### config.mk
export PLATFORM = asap7
export DESIGN_NAME = vga_timing_detect
export DESIGN_NICKNAME = d
export VERILOG_FILES = /design/src/rtl/vga_timing_detect.sv
export SDC_FILE = /design/constraint.sdc
export NUM_CORES = 1
export LEC_CHECK = 0
export ABC_CLOCK_PERIOD_IN_PS = 820
export BUFFER_PORTS_ARGS = -buffer_cell BUFx2_ASAP7_75t_R
export CAP_MARGIN = 5
export CORE_ASPECT_RATIO = 1.5
export CORE_UTILIZATION = 35
export CORNER = WC
export DETAILED_ROUTE_END_ITERATION = 8
export PLACE_DENSITY = 0.6
export SLEW_MARGIN = 20
export SYNTH_ARGS = -nofsm -noshare
export SYNTH_HDL_FRONTEND = slang
export SYNTH_SLANG_ARGS = --single-unit
### constraint.sdc
# times in ps, capacitances in fF
create_clock -name clk_pixel -period 820 [get_ports clk_pixel]
set_input_delay 164 -clock clk_pixel [delete_from_list [all_inputs] [get_ports clk_pixel]]
set_output_delay 164 -clock clk_pixel [all_outputs]
set_load 2 [all_outputs]
### src/rtl/vga_timing_detect.sv
// Receive-side VGA mode detector: measures hsync/vsync periods, sync widths and
// polarities against the pixel clock and raises locked once the mode is stable.
module vga_timing_detect #(
  parameter int CNT_W       = 12,
  parameter int LOCK_FRAMES = 2
) (
  input  logic             clk_pixel,
  input  logic             reset,
  input  logic             hsync_in,
  input  logic             vsync_in,
  output logic [CNT_W-1:0] h_total,
  output logic [CNT_W-1:0] h_sync_width,
  output logic             hsync_pol,
  output logic [CNT_W-1:0] v_total,
  output logic [CNT_W-1:0] v_sync_width,
  output logic             vsync_pol,
  output logic             locked,
  output logic             frame_strobe
);

  localparam int MW = (LOCK_FRAMES > 1) ? $clog2(LOCK_FRAMES) : 1;
  localparam int LOCK_TGT_I = LOCK_FRAMES - 1;
  localparam logic [MW:0] LOCK_TGT = LOCK_TGT_I[MW:0];
  localparam logic [CNT_W-1:0] CNT_MAX = '1;
  localparam logic [CNT_W-1:0] CNT_ONE = CNT_W'(1);

  typedef enum logic [1:0] {
    S_SEARCH,
    S_CONFIRM,
    S_LOCKED
  } state_t;

  // Bit 0 carries hsync, bit 1 carries vsync through identical front ends.
  logic [1:0] w_raw;
  logic [1:0] r_s1;
  logic [1:0] r_s2;
  logic [1:0] r_d;
  logic [1:0] r_arm;
  logic [1:0] r_rise;
  logic [1:0] r_fill;

  assign w_raw = {vsync_in, hsync_in};

  // An edge is only reported once the synchronized input has really been low
  // after reset, so a sync already active at reset release is not a rise.
  always_ff @(posedge clk_pixel) begin
    if (reset) begin
      r_s1   <= '0;
      r_s2   <= '0;
      r_d    <= '0;
      r_arm  <= '0;
      r_rise <= '0;
      r_fill <= '0;
    end else begin
      r_s1 <= w_raw;
      r_s2 <= r_s1;
      r_d  <= r_s2;
      if (r_fill != 2'd2) r_fill <= r_fill + 2'd1;
      for (int i = 0; i < 2; i++) begin
        if (r_fill == 2'd2 && !r_s2[i]) r_arm[i] <= 1'b1;
        r_rise[i] <= r_s2[i] & ~r_d[i] & r_arm[i];
      end
    end
  end

  logic w_hs_rise;
  logic w_vs_rise;
  logic w_hs_sync;
  logic w_vs_sync;

  assign w_hs_rise = r_rise[0];
  assign w_vs_rise = r_rise[1];
  assign w_hs_sync = r_d[0];
  assign w_vs_sync = r_d[1];

  logic [CNT_W-1:0] r_h_cnt;
  logic [CNT_W-1:0] r_h_hi;
  logic             r_h_started;
  logic [CNT_W-1:0] r_h_total;
  logic [CNT_W-1:0] r_h_sync_width;
  logic             r_hsync_pol;

  logic [CNT_W-1:0] r_v_cnt;
  logic [CNT_W-1:0] r_v_hi;
  logic             r_v_started;
  logic [CNT_W-1:0] r_v_total;
  logic [CNT_W-1:0] r_v_sync_width;
  logic             r_vsync_pol;
  logic             r_frame_strobe;

  logic w_h_sat;
  logic w_v_sat;
  logic w_timeout;

  assign w_h_sat = (r_h_cnt == CNT_MAX);
  assign w_v_sat = (r_v_cnt == CNT_MAX);
  // A rise arriving while saturated ends the stall, so it is not a timeout.
  assign w_timeout = (w_h_sat & ~w_hs_rise) | w_v_sat;

  logic [CNT_W:0]   w_h_period;
  logic [CNT_W:0]   w_h_high;
  logic             w_h_pol;
  logic [CNT_W-1:0] w_h_width;

  assign w_h_period = {1'b0, r_h_cnt} + {{CNT_W{1'b0}}, 1'b1};
  assign w_h_high   = {1'b0, r_h_hi};
  assign w_h_pol    = ({r_h_hi, 1'b0} < w_h_period);
  assign w_h_width  = w_h_pol ? r_h_hi : CNT_W'(w_h_period - w_h_high);

  logic [CNT_W:0]   w_v_len;
  logic [CNT_W:0]   w_v_high;
  logic             w_v_pol;
  logic [CNT_W-1:0] w_v_width;
  logic             w_v_capture;

  assign w_v_len     = {1'b0, r_v_cnt};
  assign w_v_high    = {1'b0, r_v_hi};
  assign w_v_pol     = ({r_v_hi, 1'b0} < w_v_len);
  assign w_v_width   = w_v_pol ? r_v_hi : CNT_W'(w_v_len - w_v_high);
  assign w_v_capture = w_vs_rise & r_v_started & ~w_timeout;

  always_ff @(posedge clk_pixel) begin
    if (reset) begin
      r_h_cnt        <= '0;
      r_h_hi         <= '0;
      r_h_started    <= 1'b0;
      r_h_total      <= '0;
      r_h_sync_width <= '0;
      r_hsync_pol    <= 1'b0;
    end else begin
      if (w_hs_rise) begin
        if (r_h_started && !w_h_sat) begin
          r_h_total      <= w_h_period[CNT_W-1:0];
          r_h_sync_width <= w_h_width;
          r_hsync_pol    <= w_h_pol;
        end
        r_h_cnt     <= '0;
        r_h_hi      <= CNT_ONE;
        r_h_started <= 1'b1;
      end else begin
        if (!w_h_sat) r_h_cnt <= r_h_cnt + CNT_ONE;
        if (w_hs_sync && r_h_hi != CNT_MAX) r_h_hi <= r_h_hi + CNT_ONE;
      end
      if (w_timeout) begin
        r_h_started    <= 1'b0;
        r_h_total      <= '0;
        r_h_sync_width <= '0;
        r_hsync_pol    <= 1'b0;
      end
    end
  end

  // A coincident hsync edge belongs to the new frame, not the one being closed.
  always_ff @(posedge clk_pixel) begin
    if (reset) begin
      r_v_cnt        <= '0;
      r_v_hi         <= '0;
      r_v_started    <= 1'b0;
      r_v_total      <= '0;
      r_v_sync_width <= '0;
      r_vsync_pol    <= 1'b0;
      r_frame_strobe <= 1'b0;
    end else begin
      r_frame_strobe <= 1'b0;
      if (w_vs_rise) begin
        if (w_v_capture) begin
          r_v_total      <= r_v_cnt;
          r_v_sync_width <= w_v_width;
          r_vsync_pol    <= w_v_pol;
          r_frame_strobe <= 1'b1;
        end
        r_v_started <= 1'b1;
        if (w_hs_rise) begin
          r_v_cnt <= CNT_ONE;
          r_v_hi  <= w_vs_sync ? CNT_ONE : '0;
        end else begin
          r_v_cnt <= '0;
          r_v_hi  <= '0;
        end
      end else if (w_hs_rise) begin
        if (!w_v_sat) r_v_cnt <= r_v_cnt + CNT_ONE;
        if (w_vs_sync && r_v_hi != CNT_MAX) r_v_hi <= r_v_hi + CNT_ONE;
      end
      if (w_timeout) begin
        r_v_started    <= 1'b0;
        r_v_cnt        <= '0;
        r_v_hi         <= '0;
        r_v_total      <= '0;
        r_v_sync_width <= '0;
        r_vsync_pol    <= 1'b0;
        r_frame_strobe <= 1'b0;
      end
    end
  end

  state_t           r_state;
  logic [MW-1:0]    r_match_cnt;
  logic             r_have_prev;
  logic             r_locked;
  logic [CNT_W-1:0] r_prev_h_total;
  logic [CNT_W-1:0] r_prev_v_total;
  logic             r_prev_hpol;
  logic             r_prev_vpol;
  logic             w_match;
  logic [MW:0]      w_cnt_inc;

  assign w_match = r_have_prev
                 && (r_prev_h_total == r_h_total)
                 && (r_prev_v_total == r_v_cnt)
                 && (r_prev_hpol == r_hsync_pol)
                 && (r_prev_vpol == w_v_pol);
  assign w_cnt_inc = {1'b0, r_match_cnt} + {{MW{1'b0}}, 1'b1};

  always_ff @(posedge clk_pixel) begin
    if (reset) begin
      r_state        <= S_SEARCH;
      r_match_cnt    <= '0;
      r_have_prev    <= 1'b0;
      r_locked       <= 1'b0;
      r_prev_h_total <= '0;
      r_prev_v_total <= '0;
      r_prev_hpol    <= 1'b0;
      r_prev_vpol    <= 1'b0;
    end else if (w_timeout) begin
      r_state     <= S_SEARCH;
      r_match_cnt <= '0;
      r_have_prev <= 1'b0;
      r_locked    <= 1'b0;
    end else if (w_v_capture) begin
      r_prev_h_total <= r_h_total;
      r_prev_v_total <= r_v_cnt;
      r_prev_hpol    <= r_hsync_pol;
      r_prev_vpol    <= w_v_pol;
      r_have_prev    <= 1'b1;
      if (!r_have_prev) begin
        r_state     <= S_CONFIRM;
        r_match_cnt <= '0;
        r_locked    <= 1'b0;
      end else if (w_match) begin
        if (r_state == S_LOCKED || w_cnt_inc >= LOCK_TGT) begin
          r_state     <= S_LOCKED;
          r_locked    <= 1'b1;
          r_match_cnt <= LOCK_TGT[MW-1:0];
        end else begin
          r_state     <= S_CONFIRM;
          r_locked    <= 1'b0;
          r_match_cnt <= w_cnt_inc[MW-1:0];
        end
      end else begin
        r_state     <= S_SEARCH;
        r_match_cnt <= '0;
        r_locked    <= 1'b0;
      end
    end
  end

  assign h_total      = r_h_total;
  assign h_sync_width = r_h_sync_width;
  assign hsync_pol    = r_hsync_pol;
  assign v_total      = r_v_total;
  assign v_sync_width = r_v_sync_width;
  assign vsync_pol    = r_vsync_pol;
  assign locked       = r_locked;
  assign frame_strobe = r_frame_strobe;

endmodule

======== Word level (Yosys, flattened, before mapping) ========
Index checks and enable logic that the tools add are counted.
storage, ports and cells
  register bits ........................... 144
  memory bits (read-only) ................. 0
  bits of input ports ..................... 4
  word-level logic and storage cells ...... 113
  output and inout bits ................... 52
  bits in latches ......................... 0
  bits in writable memories ............... 0
  memories kept ........................... 0
cells by class
  divide/modulo/power cells ............... 0
  multiply operators ...................... 0
  eq/ne operators ......................... 12
  reductions and logical operators ........ 24
  mux-type cells .......................... 23
  shift-type cells ........................ 0
  add/subtract/negate cells ............... 9
  bitwise operators ....................... 13
  magnitude comparators ................... 3
operators by type and width
  operator                 number
  $mux W12                 8
  $add A12 B1 Y12 const B  4
  $eq A12 B12 Y1           2
  $eq A12 B12 Y1 const B   2
  $ne A12 B12 Y1 const B   2
  $sub A12 B12 Y12         2
  $add A12 B1 Y13 const B  1
  $lt A13 B12 Y1           1
  $lt A13 B13 Y1           1
  $mux W1                  12
  $reduce_and A2 Y1        5
  $logic_and A1 B1 Y1      9
  $and A1 B1 Y1            7
  $mux W2                  3
  $reduce_bool A2 Y1       3
  $not A1 Y1               5
  $eq A2 B2 Y1 const B     2
  $ne A2 B2 Y1 const B     2
  $reduce_or A2 Y1         2
  $logic_not A1 Y1         3
  $reduce_or A3 Y1         1
  $add A1 B1 Y2 const B    1
  $add A2 B1 Y2 const B    1
  $eq A1 B1 Y1             2
  other kinds (3)          3

======== Logic depth before layout (Yosys ltp) ========
Gate-level depths: netlist of the first run.
  word-level depth ........................ 7
  depth in mapped cells ................... 14
  depth with buffers taken out ............ 12

======== Worst setup path before layout of the first run ========
Ideal clock, no wire load.
  kind .................................... register to register
  from .................................... register r_h_cnt[0]
  to ...................................... register r_h_sync_width[11], in the netlist h_sync_width[11]
  buffers on the path ..................... 2
  library setup time ...................... 27.6 ps
  cell stages (with the launch flop) ...... 15
  arrival time ............................ 679.4 ps
  slack ................................... 113.0 ps
  cell sequence ........................... DFFHQNx1 BUFx4f XOR2x2 INVx1 FAx1 FAx1 NAND2x1 OA221x2 AOI221x1 AO222x2 AO221x1 AND2x2 XNOR2x2 AO32x1 BUFx2
between the ends
  cells in the longest elaborated chain, start to end .. 4
ends and longest elaborated chain
  element                                                  RTL line  text
  from (decl)                                              76        logic [CNT_W-1:0] r_h_cnt;
  from (signal assigned)                                   141       if (!w_h_sat) r_h_cnt <= r_h_cnt + CNT_ONE;
  branches (longest 4 deep; another with $add A12 B1 Y13)  n/a
  to (signal assigned)                                     134       r_h_sync_width <= w_h_width;
  to (decl)                                                80        logic [CNT_W-1:0] r_h_sync_width;
Parallel ways; which one is timed is not known.
A chain may end at the register's enable or synchronous reset.

======== Worst setup path after layout of the first run ========
Same ends and word-level chain as after synthesis.

==> results of run 1 <==
==> sequential cells by signal (all words and copies together) (netlist names), 12 cells and up <==
name and flops:
h_sync_width 12, v_total 12, r_v_cnt 12, v_sync_width 12
r_h_hi 12, r_prev_v_total 12, r_v_hi 12, r_prev_h_total 12
h_total 12, r_h_cnt 12
==> worst max path at each step <==
stage | start | end | slack (ps) | cells past startpoint
3_3_place_gp | r_h_cnt[0] | h_sync_width[11] | 94 | 12
5_1_grt | r_h_cnt[0] | h_sync_width[11] | 56 | 12
4_1_cts | r_h_cnt[0] | h_sync_width[11] | 84 | 12
3_5_place_dp | r_h_cnt[0] | h_sync_width[11] | 84 | 12
2_1_floorplan | r_h_cnt[0] | h_sync_width[11] | 113 | 14
6_report | r_h_cnt[0] | h_sync_width[11] | 83 | 12
==> cells in the mapped netlist (2+ instances only) <==
library cell	n
OR5x1	7
OA22x2	2
MAJx2	18
OR4x1	13
AO21x1	21
AOI221x1	3
AO22x1	20
XNOR2x2	46
OA21x2	39
XOR2x2	23
AO222x2	3
OA221x2	3
FAx1	4
AND3x1	32
NAND2x1	48
AOI22x1	2
AOI211x1	3
NOR2x1	23
AO32x1	7
OAI21x1	15
OAI22x1	11
DFFHQNx1	141
OA211x2	60
INVx1	119
OA222x2	2
AO221x1	11
OR3x1	53
AO31x2	2
AND2x2	36
AND4x1	3
BUFx6f	4
NOR2x2	2
OR2x2	22
AOI21x1	11
BUFx2	113
==> layer usage <==
metal  up-vias  share of wire, %  track usage [%]  wire, um
M7           -                 0                0         0
M5           0               2.1            1.798        51
M2        4348                35            13.90       866
M1        3047                 -                -         -
M4          53               5.3            1.740       132
M3         286                57            17.11      1418
M6           0                 0                0         0
==> per-stage QoR <==
step / setup WS [ps] / utilization [%] / power, W / hold WS, ps
global placement: 94.44 / 35.71 / 0.0001829 / 71.87
CTS: 83.94 / 38.15 / 0.0004140 / 72.09
detailed placement: 84.41 / 35.71 / 0.0001829 / 72.13
global route: 56.49 / 38.15 / 0.0004211 / 74.35
floorplan: 113.0 / - / 0.0001821 / 71.62
finish: 83.27 / 38.15 / 0.0004120 / 71.75
==> layout make-up <==
cell class	count	share of cell area (%)
clock buffer	27	6.123
tap	166	3.786
inverter	119	4.071
timing repair buffer	72	4.128
clock inverter	4	0.2509
sequential	141	32.15
multi-input combinational	553	49.49
==> logic make-up (layout without fill, tap and decap cells) <==
kind of cell             count (synthesis)  after routing  synth area share, %
AO/OA/AOI/OAI                          218            218                22.58
adder cells (fa/ha/maj)                 22             22                2.679
XOR/XNOR                                70             70                9.476
flip-flops                             141            141                34.66
buffers and inverters                  238            222                12.00
AND/OR/NAND/NOR                        243            243                18.61
==> critical path: stages (launching register included) <==
cell and delay [ps]:
DFFHQNx1 122, XOR2x2 70, INVx1 24, FAx1 70
FAx1 79, NAND2x1 34, OA221x2 45, AOI221x1 33
AO222x2 80, AO221x1 45, AND2x2 32, XNOR2x2 42
AO32x1 35
==> power groups by stage <==
stage          combinational, W  sequential [W]  clock, W
5_1_grt               0.0000133        0.000165  0.000242
6_report              0.0000127        0.000166  0.000234
3_5_place_dp          0.0000127        0.000170         0
3_3_place_gp          0.0000128        0.000170         0
2_1_floorplan         0.0000126        0.000169         0
4_1_cts               0.0000128        0.000166  0.000236
==> cells in the final DEF, fill, tap and decap left out, drive strengths merged, types with 13 or more instances in the layout <==
master / netlist / final
AND2: 37 / 37
AND3: 32 / 32
AO21: 21 / 21
AO22: 21 / 21
BUF: 119 / 99
DFFHQN: 141 / 141
INV: 119 / 123
MAJ: 18 / 18
NAND2: 49 / 49
NOR2: 25 / 25
OA21: 39 / 39
OA211: 60 / 60
OAI21: 15 / 15
OR2: 22 / 22
OR3: 53 / 53
OR4: 13 / 13
XNOR2: 47 / 47
XOR2: 23 / 23
==> out/results.ini, run 1 <==
[layout]
multiInputGateArea_um2 = 63.28
seq_area_um2 = 41.12
design_area_um2 = 127.9
final_nets = 912
final_cells = 1082
area_growth_pct = 7.793
fillers = 1624
drive_above_1_share_pct = 39.96
n_antenna_cell = 0

[global_routing]
grt_overflow_total = 0
grt_pass1_wl_mm = 3.794
grt_pass1_vias = 7195
grt_max_degree = 34
gr-usage-all-layers_pct = 7.228

[power]
pwr-share-seq_pct = 40.2
power_density_nw_per_um2 = 3222
p_int_w = 0.0003304
sw_frac_of_total_pct = 19.34
leakagePower_nw = 1924
ir_drop_v = 0.001432
p_comb_share_pct = 3.1
p_sw_w = 0.00007968
clkPwrFrac_pct = 56.7

[floorplan]
io_pins = 56
core-area_um2 = 335.2
rows = 83
fp.dieArea_um2 = 418.1
start_util_pct = 35.39
die_h_um = 24.55
fp.dieW_um = 17.03

[synth]
synth_seq_cells = 141
synth_flop_cell = DFFHQNx1
netlist.area_leader.share_pct = 34.66
yosysUniqueCellTypes = 45
avgSynthCellArea_um2 = 0.1273
yosysWarnings = 1
async_flop_share_pct = 0
yosysTopAreaCell = DFFHQNx1
synth.area.top_cells = DFFHQNx1 (35%), BUFx2 (6.9%), XNOR2x2 (6.2%)
syn_inst = 932
syn_area_um2 = 118.6
synth_nets = 940
ys_seq_area_share_pct = 34.66

[sta]
drv_slew = 0
period_minus_slack_ps = 736.7
fin_setup_tns_ps = 0
clock_skew_ps = 8.954
clock.fmax_mhz = 1357
final-setup-viol-count = 0
min_period_over_period_pct = 89.84
timing.final.hold_violations = 0
slew-limit-headroom_pct = 46.50
max_slew.worst_pin.slew_ps = 171.2
grt_setup_unrepaired = false

[placement]
placed_cell_area_um2 = 119.7
dp_cells = 1051
gp_congestion = 0.5831
place_hpwl_mm = 1.887
numPortBuffers = 55

[worst_hold_path]
worstHoldPathType = reg2reg
holdCritStartpoint = r_s1[1]
min_to = r_s2[1]
min_path_cells = 1

[clock_tree]
cts_buffers = 17
root_buffer = BUFx8
cts_setup_buffers = 0
path_clk_slew_ps = 18
cts_max_level = 4
hold_buffers = 0
clock-sinks = 141
clkLatencyLatePin_ps = 113
post_cts_resized = 0
tritoncts = built
cts_buffer_depth = 2

[setup_path]
reg2reg_from = r_h_cnt[0]
startpoint_type = flip-flop
critPathKind = reg2reg
arrival_ps = 825
cp_max_fo = 9
worstPathRequired_ps = 908
endpoint_kind = flip-flop
r2r_slack_ps = 83
rr_worst_depth = 12
timing.rr.end = h_sync_width[11]

[run]
drv_cap = 0

[drt]
vias = 7734
dr.pass1.iters = 4
routed_wirelength_mm = 2.469
drc = 0
drt_iter0_drc = 165
avgViaCountPerCell = 7.148
ant_nets = 0
routedWlPerCell_um = 2.282

[run_status]
outcome = finished, final reports clean

(Power assumes the default switching activity.)
==> run 2: changes to the inputs <==
--- a/config.mk
+++ b/config.mk
@@ -6,13 +6,15 @@
 export NUM_CORES = 1
 export LEC_CHECK = 0
 export ABC_CLOCK_PERIOD_IN_PS = 820
-export BUFFER_PORTS_ARGS = -buffer_cell BUFx2_ASAP7_75t_R
+export BUFFER_PORTS_ARGS = -buffer_cell BUFx3_ASAP7_75t_R
 export CAP_MARGIN = 5
+export CELL_PAD_IN_SITES_DETAIL_PLACEMENT = 1
+export CELL_PAD_IN_SITES_GLOBAL_PLACEMENT = 1
 export CORE_ASPECT_RATIO = 1.5
 export CORE_UTILIZATION = 35
 export CORNER = WC
 export DETAILED_ROUTE_END_ITERATION = 8
-export PLACE_DENSITY = 0.6
+export PLACE_DENSITY = 0.7
 export SLEW_MARGIN = 20
 export SYNTH_ARGS = -nofsm -noshare
 export SYNTH_HDL_FRONTEND = slang
==> run 2 against run 1 <==
Hold slack worse by 5.8 ps. Utilization grew 0.070 points. Critical path depth stayed put. Die area did not move. Power shrank 4.1%. Register-to-register slack got worse by 7 ps. Final area grew 0.18%. Critical path type unchanged.
==> out/results.ini, run 2 (synthesis gave the netlist of run 1 again) <==
[drt]
ant_nets = 0
routed_wirelength_mm = 2.679
avgViaCountPerCell = 7.125
vias = 7723
drt_iter0_drc = 131
dr.pass1.iters = 4
routedWlPerCell_um = 2.471
drc = 0

[sta]
min_period_over_period_pct = 90.67
timing.final.hold_violations = 0
fin_setup_tns_ps = 0
grt_setup_unrepaired = false
period_minus_slack_ps = 743.5
slew-limit-headroom_pct = 33.35
drv_slew = 0
max_slew.worst_pin.slew_ps = 213.3
final-setup-viol-count = 0
clock.fmax_mhz = 1345
clock_skew_ps = 9.570

[clock_tree]
hold_buffers = 0
cts_setup_buffers = 0
cts_max_level = 4
root_buffer = BUFx8
cts_buffers = 17
clkLatencyLatePin_ps = 114
path_clk_slew_ps = 18
clock-sinks = 141
cts_buffer_depth = 2
tritoncts = built
post_cts_resized = 0

[layout]
area_growth_pct = 7.989
final_cell_mix = DFFHQNx1 (141), INVx1 (119), OA211x2 (60)
seq_area_um2 = 41.12
fillers = 1935
drive_above_1_share_pct = 40.09
mostFrequentLayoutCell = DFFHQNx1
final_nets = 913
multiInputGateArea_um2 = 63.28
final_cells = 1084
n_antenna_cell = 0

[setup_path]
r2r_slack_ps = 77
arrival_ps = 830
startpoint = r_h_cnt[0]
timing.rr.end = h_sync_width[11]
endpoint_kind = flip-flop
startpoint_type = flip-flop
reg2reg_from = r_h_cnt[0]
worstPathRequired_ps = 907
critPathKind = reg2reg
crit_end = h_sync_width[11]
rr_worst_depth = 12
cp_max_fo = 9

[run]
drv_cap = 0

[power]
power_density_nw_per_um2 = 3084
p_int_w = 0.0003157
ir_drop_v = 0.001371
p_comb_share_pct = 3.3
leakagePower_nw = 1968
p_sw_w = 0.00007736
sw_frac_of_total_pct = 19.58
pwr-share-seq_pct = 41.9
clkPwrFrac_pct = 54.8

[placement]
place_hpwl_mm = 1.996
numPortBuffers = 55
gp_congestion = 0.5617
dp_cells = 1052

[floorplan]
start_util_pct = 35.39
core-area_um2 = 335.2
io_pins = 56
rows = 83
fp.dieArea_um2 = 418.1
fp.dieW_um = 17.03
die_h_um = 24.55

[global_routing]
gr-usage-all-layers_pct = 7.909
grt_pass1_wl_mm = 4.104
grt_max_degree = 39
grt_overflow_total = 0
grt_pass1_vias = 7546

[run_status]
outcome = finished, final reports clean

[worst_hold_path]
worstHoldPathType = reg2reg

==> run 2: cell count changes in the layout (fill, tap and decap cells not counted) <==
cell / delta
BUFx3: +55
BUFx10: -1
BUFx4f: +4
INVx3: -2
BUFx2: -51
INVx5: -1
BUFx24: -2
==> run 2: routing by layer <==
metal	vias to the layer above	track usage, %	wire [um]
M7	-	0	0
M6	0	0	0
M5	0	2.252	63
M4	57	1.683	112
M3	231	18.63	1549
M2	4385	15.26	954
M1	3050	-	-
==> run 2: area by class of cell <==
type,count,area share [%]
multi-input combinational,553,49.40
timing repair buffer,73,4.803
clock inverter,1,0.05691
sequential,141,32.10
tap,166,3.779
inverter,119,4.063
clock buffer,31,5.805
==> run 2: critical path, cell delays in order, from the launching register on <==
cell and delay, ps:
DFFHQNx1 121, XOR2x2 70, INVx1 25, FAx1 70, FAx1 80, NAND2x1 35
OA221x2 48, AOI221x1 32, AO222x2 79, AO221x1 44, AND2x2 32, XNOR2x2 42
AO32x1 35
==> run 2: through the flow <==
stage / instance area, um^2 / worst slack [ps] / util (%) / power [W] / hold slack (ps)
global route: 128.1 / 55.10 / 38.21 / 0.0004040 / 70.77
floorplan: 118.6 / 113.0 / - / 0.0001821 / 71.62
CTS: 128.1 / 78.79 / 38.21 / 0.0003979 / 67.38
global placement: 120.6 / 91.43 / 35.97 / 0.0001831 / 71.95
finish: 128.1 / 76.50 / 38.21 / 0.0003950 / 65.94
detailed placement: 120.6 / 84.33 / 35.97 / 0.0001832 / 72.96
==> run 2: how the worst min path moves through the flow <==
stage | start | to | slack [ps] | cells after the start
2_1_floorplan | r_s1[0] | r_s2[0] | 72 | 1
3_3_place_gp | r_s1[1] | r_s2[1] | 72 | 1
3_5_place_dp | r_s1[0] | r_s2[0] | 73 | 1
4_1_cts | r_s1[1] | r_s2[1] | 67 | 1
5_1_grt | vsync_in | r_s1[1] | 71 | 2
6_report | r_s1[1] | r_s2[1] | 66 | 1
==> run 2: power groups by stage <==
| stage | Clock, W | Combinational, W | Sequential, W |
|---|---|---|---|
| floorplan | 0 | 0.0000126 | 0.000169 |
| global placement | 0 | 0.0000130 | 0.000170 |
| detailed placement | 0 | 0.0000130 | 0.000170 |
| CTS | 0.000219 | 0.0000131 | 0.000166 |
| global route | 0.000225 | 0.0000136 | 0.000165 |
| finish | 0.000216 | 0.0000129 | 0.000166 |
==> run 3: changes to the inputs <==
==> constraint.sdc (replaced) <==
# times in ps, capacitances in fF
create_clock -name clk_pixel -period 820 [get_ports clk_pixel]
set_input_delay 123 -clock clk_pixel [delete_from_list [all_inputs] [get_ports clk_pixel]]
set_output_delay 123 -clock clk_pixel [all_outputs]
set_load 2 [all_outputs]
==> run 3 against run 2 <==
Routed wire length decreased by 1.2%. Utilization decreased by 0.096 points. Cell count unchanged. Critical path depth unchanged. Hold slack got worse by 29 ps. Fmax increased by 0.24%. Clock power decreased by 4%. Power decreased by 2.5%. Clock skew increased by 0.40 ps. Largest cell class unchanged. Largest power group unchanged. Highest routed layer unchanged.
==> out/results.ini, run 3 (synthesis gave the netlist of run 1 again) <==
[power]
sw_frac_of_total_pct = 21.15
clkPwrFrac_pct = 53.7
ir_drop_v = 0.001267
p_int_w = 0.0003016
power_density_nw_per_um2 = 3013
pwr-share-seq_pct = 43.0
p_sw_w = 0.00008145
p_comb_share_pct = 3.4
power_w = 0.0003850
leakagePower_nw = 1964

[drt]
vias = 7771
drt_iter0_drc = 175
routedWlPerCell_um = 2.442
routed_wirelength_mm = 2.647
dr.pass1.iters = 4
avgViaCountPerCell = 7.169
drc = 0
ant_nets = 0

[placement]
placed_cell_area_um2 = 120.7
gp_congestion = 0.5597
numPortBuffers = 55
place_hpwl_mm = 1.980

[clock_tree]
cts_setup_buffers = 0
path_clk_slew_ps = 19
clkLatencyLatePin_ps = 115
post_cts_resized = 0
cts_max_level = 4
hold_buffers = 0
cts_buffer_depth = 2
clock-sinks = 141
root_buffer = BUFx8
cts_buffers = 17
tritoncts = built

[setup_path]
endpoint_kind = flip-flop
worstPathRequired_ps = 907
cp_max_fo = 9
critPathKind = reg2reg
startpoint_type = flip-flop
arrival_ps = 829

[floorplan]
die_h_um = 24.55
fp.dieArea_um2 = 418.1
core-area_um2 = 335.2
fp.dieW_um = 17.03
rows = 83
start_util_pct = 35.39
io_pins = 56

[sta]
fin_setup_tns_ps = 0
grt_setup_unrepaired = false
clock.fmax_mhz = 1348
final-setup-viol-count = 0
timing.final.hold_violations = 0
period_minus_slack_ps = 741.7
min_period_over_period_pct = 90.46
max_slew.worst_pin.slew_ps = 204.6
drv_slew = 0
clock_skew_ps = 9.973
slew-limit-headroom_pct = 36.06

[run_status]
outcome = finished, final reports clean

[run]
drv_cap = 0

[global_routing]
grt_pass1_vias = 7482
gr-usage-all-layers_pct = 7.799
grt_overflow_total = 0
grt_pass1_wl_mm = 4.073
grt_max_degree = 39

[worst_hold_path]
worstHoldPathType = in2reg

[layout]
final_nets = 913
fillers = 1943
drive_above_1_share_pct = 40.09
multiInputGateArea_um2 = 63.28
final_cell_mix = DFFHQNx1 (141), INVx1 (119), OA211x2 (60)
area_growth_pct = 7.719
mostFrequentLayoutCell = DFFHQNx1
n_antenna_cell = 0
design_area_um2 = 127.8
seq_area_um2 = 41.12

==> run 3: cell types whose count changed in the layout (fill, tap and decap cells not counted) <==
cell and delta:
BUFx2 -5, BUFx10 -4, INVx3 +4, BUFx3 +1, BUFx4f +1, BUFx6f +1, INVx5 +1, INVx6 +1
==> run 3: final cells by class <==
| type | count | share of cell area [%] |
|---|---|---|
| sequential | 141 | 32.18 |
| clock inverter | 7 | 0.4564 |
| timing repair buffer | 73 | 4.884 |
| tap | 166 | 3.788 |
| clock buffer | 25 | 5.100 |
| inverter | 119 | 4.073 |
| multi-input combinational | 553 | 49.52 |
==> run 3: per-stage QoR <==
stage	util [%]	setup slack [ps]	hold slack [ps]	instances
4_1_cts	38.12	74.98	32.83	1084
6_report	38.12	78.26	36.88	1084
2_1_floorplan	-	113.0	71.62	932
3_5_place_dp	36.00	80.43	73.02	1052
3_3_place_gp	36.00	91.77	71.92	1052
5_1_grt	38.12	50.20	30.79	1084
==> run 3: power groups by stage <==
| stage | clock network (W) | registers [W] | logic, W |
|---|---|---|---|
| global route | 0.000215 | 0.000165 | 0.0000136 |
| global placement | 0 | 0.000170 | 0.0000129 |
| floorplan | 0 | 0.000169 | 0.0000126 |
| finish | 0.000207 | 0.000165 | 0.0000129 |
| CTS | 0.000209 | 0.000165 | 0.0000130 |
| detailed placement | 0 | 0.000170 | 0.0000130 |
==> run 3: metal layers <==
layer | vias to the layer above | GRT usage [%] | routed length [um]
M1 | 3050 | - | -
M2 | 4430 | 14.93 | 930
M3 | 231 | 18.45 | 1542
M4 | 60 | 2.158 | 120
M5 | 0 | 1.741 | 54
M6 | 0 | 0 | 0
M7 | - | 0 | 0
==> run 3: final timing paths <==
path                            startpoint               end  slack, ps  cells past startpoint
worst max-delay path            r_h_cnt[0]  h_sync_width[11]         78                     12
worst min-delay path              vsync_in           r_s1[1]         37                      2
worst max register to register  r_h_cnt[0]  h_sync_width[11]         78                     12
worst min register to register     r_s1[1]           r_s2[1]         72                      1
==> run 3: worst max-delay path, cell delays in order (launching register included) <==
cell	delay (ps)
DFFHQNx1	120
XOR2x2	70
INVx1	26
FAx1	71
FAx1	80
NAND2x1	35
OA221x2	48
AOI221x1	31
AO222x2	78
AO221x1	45
AND2x2	33
XNOR2x2	42
AO32x1	33
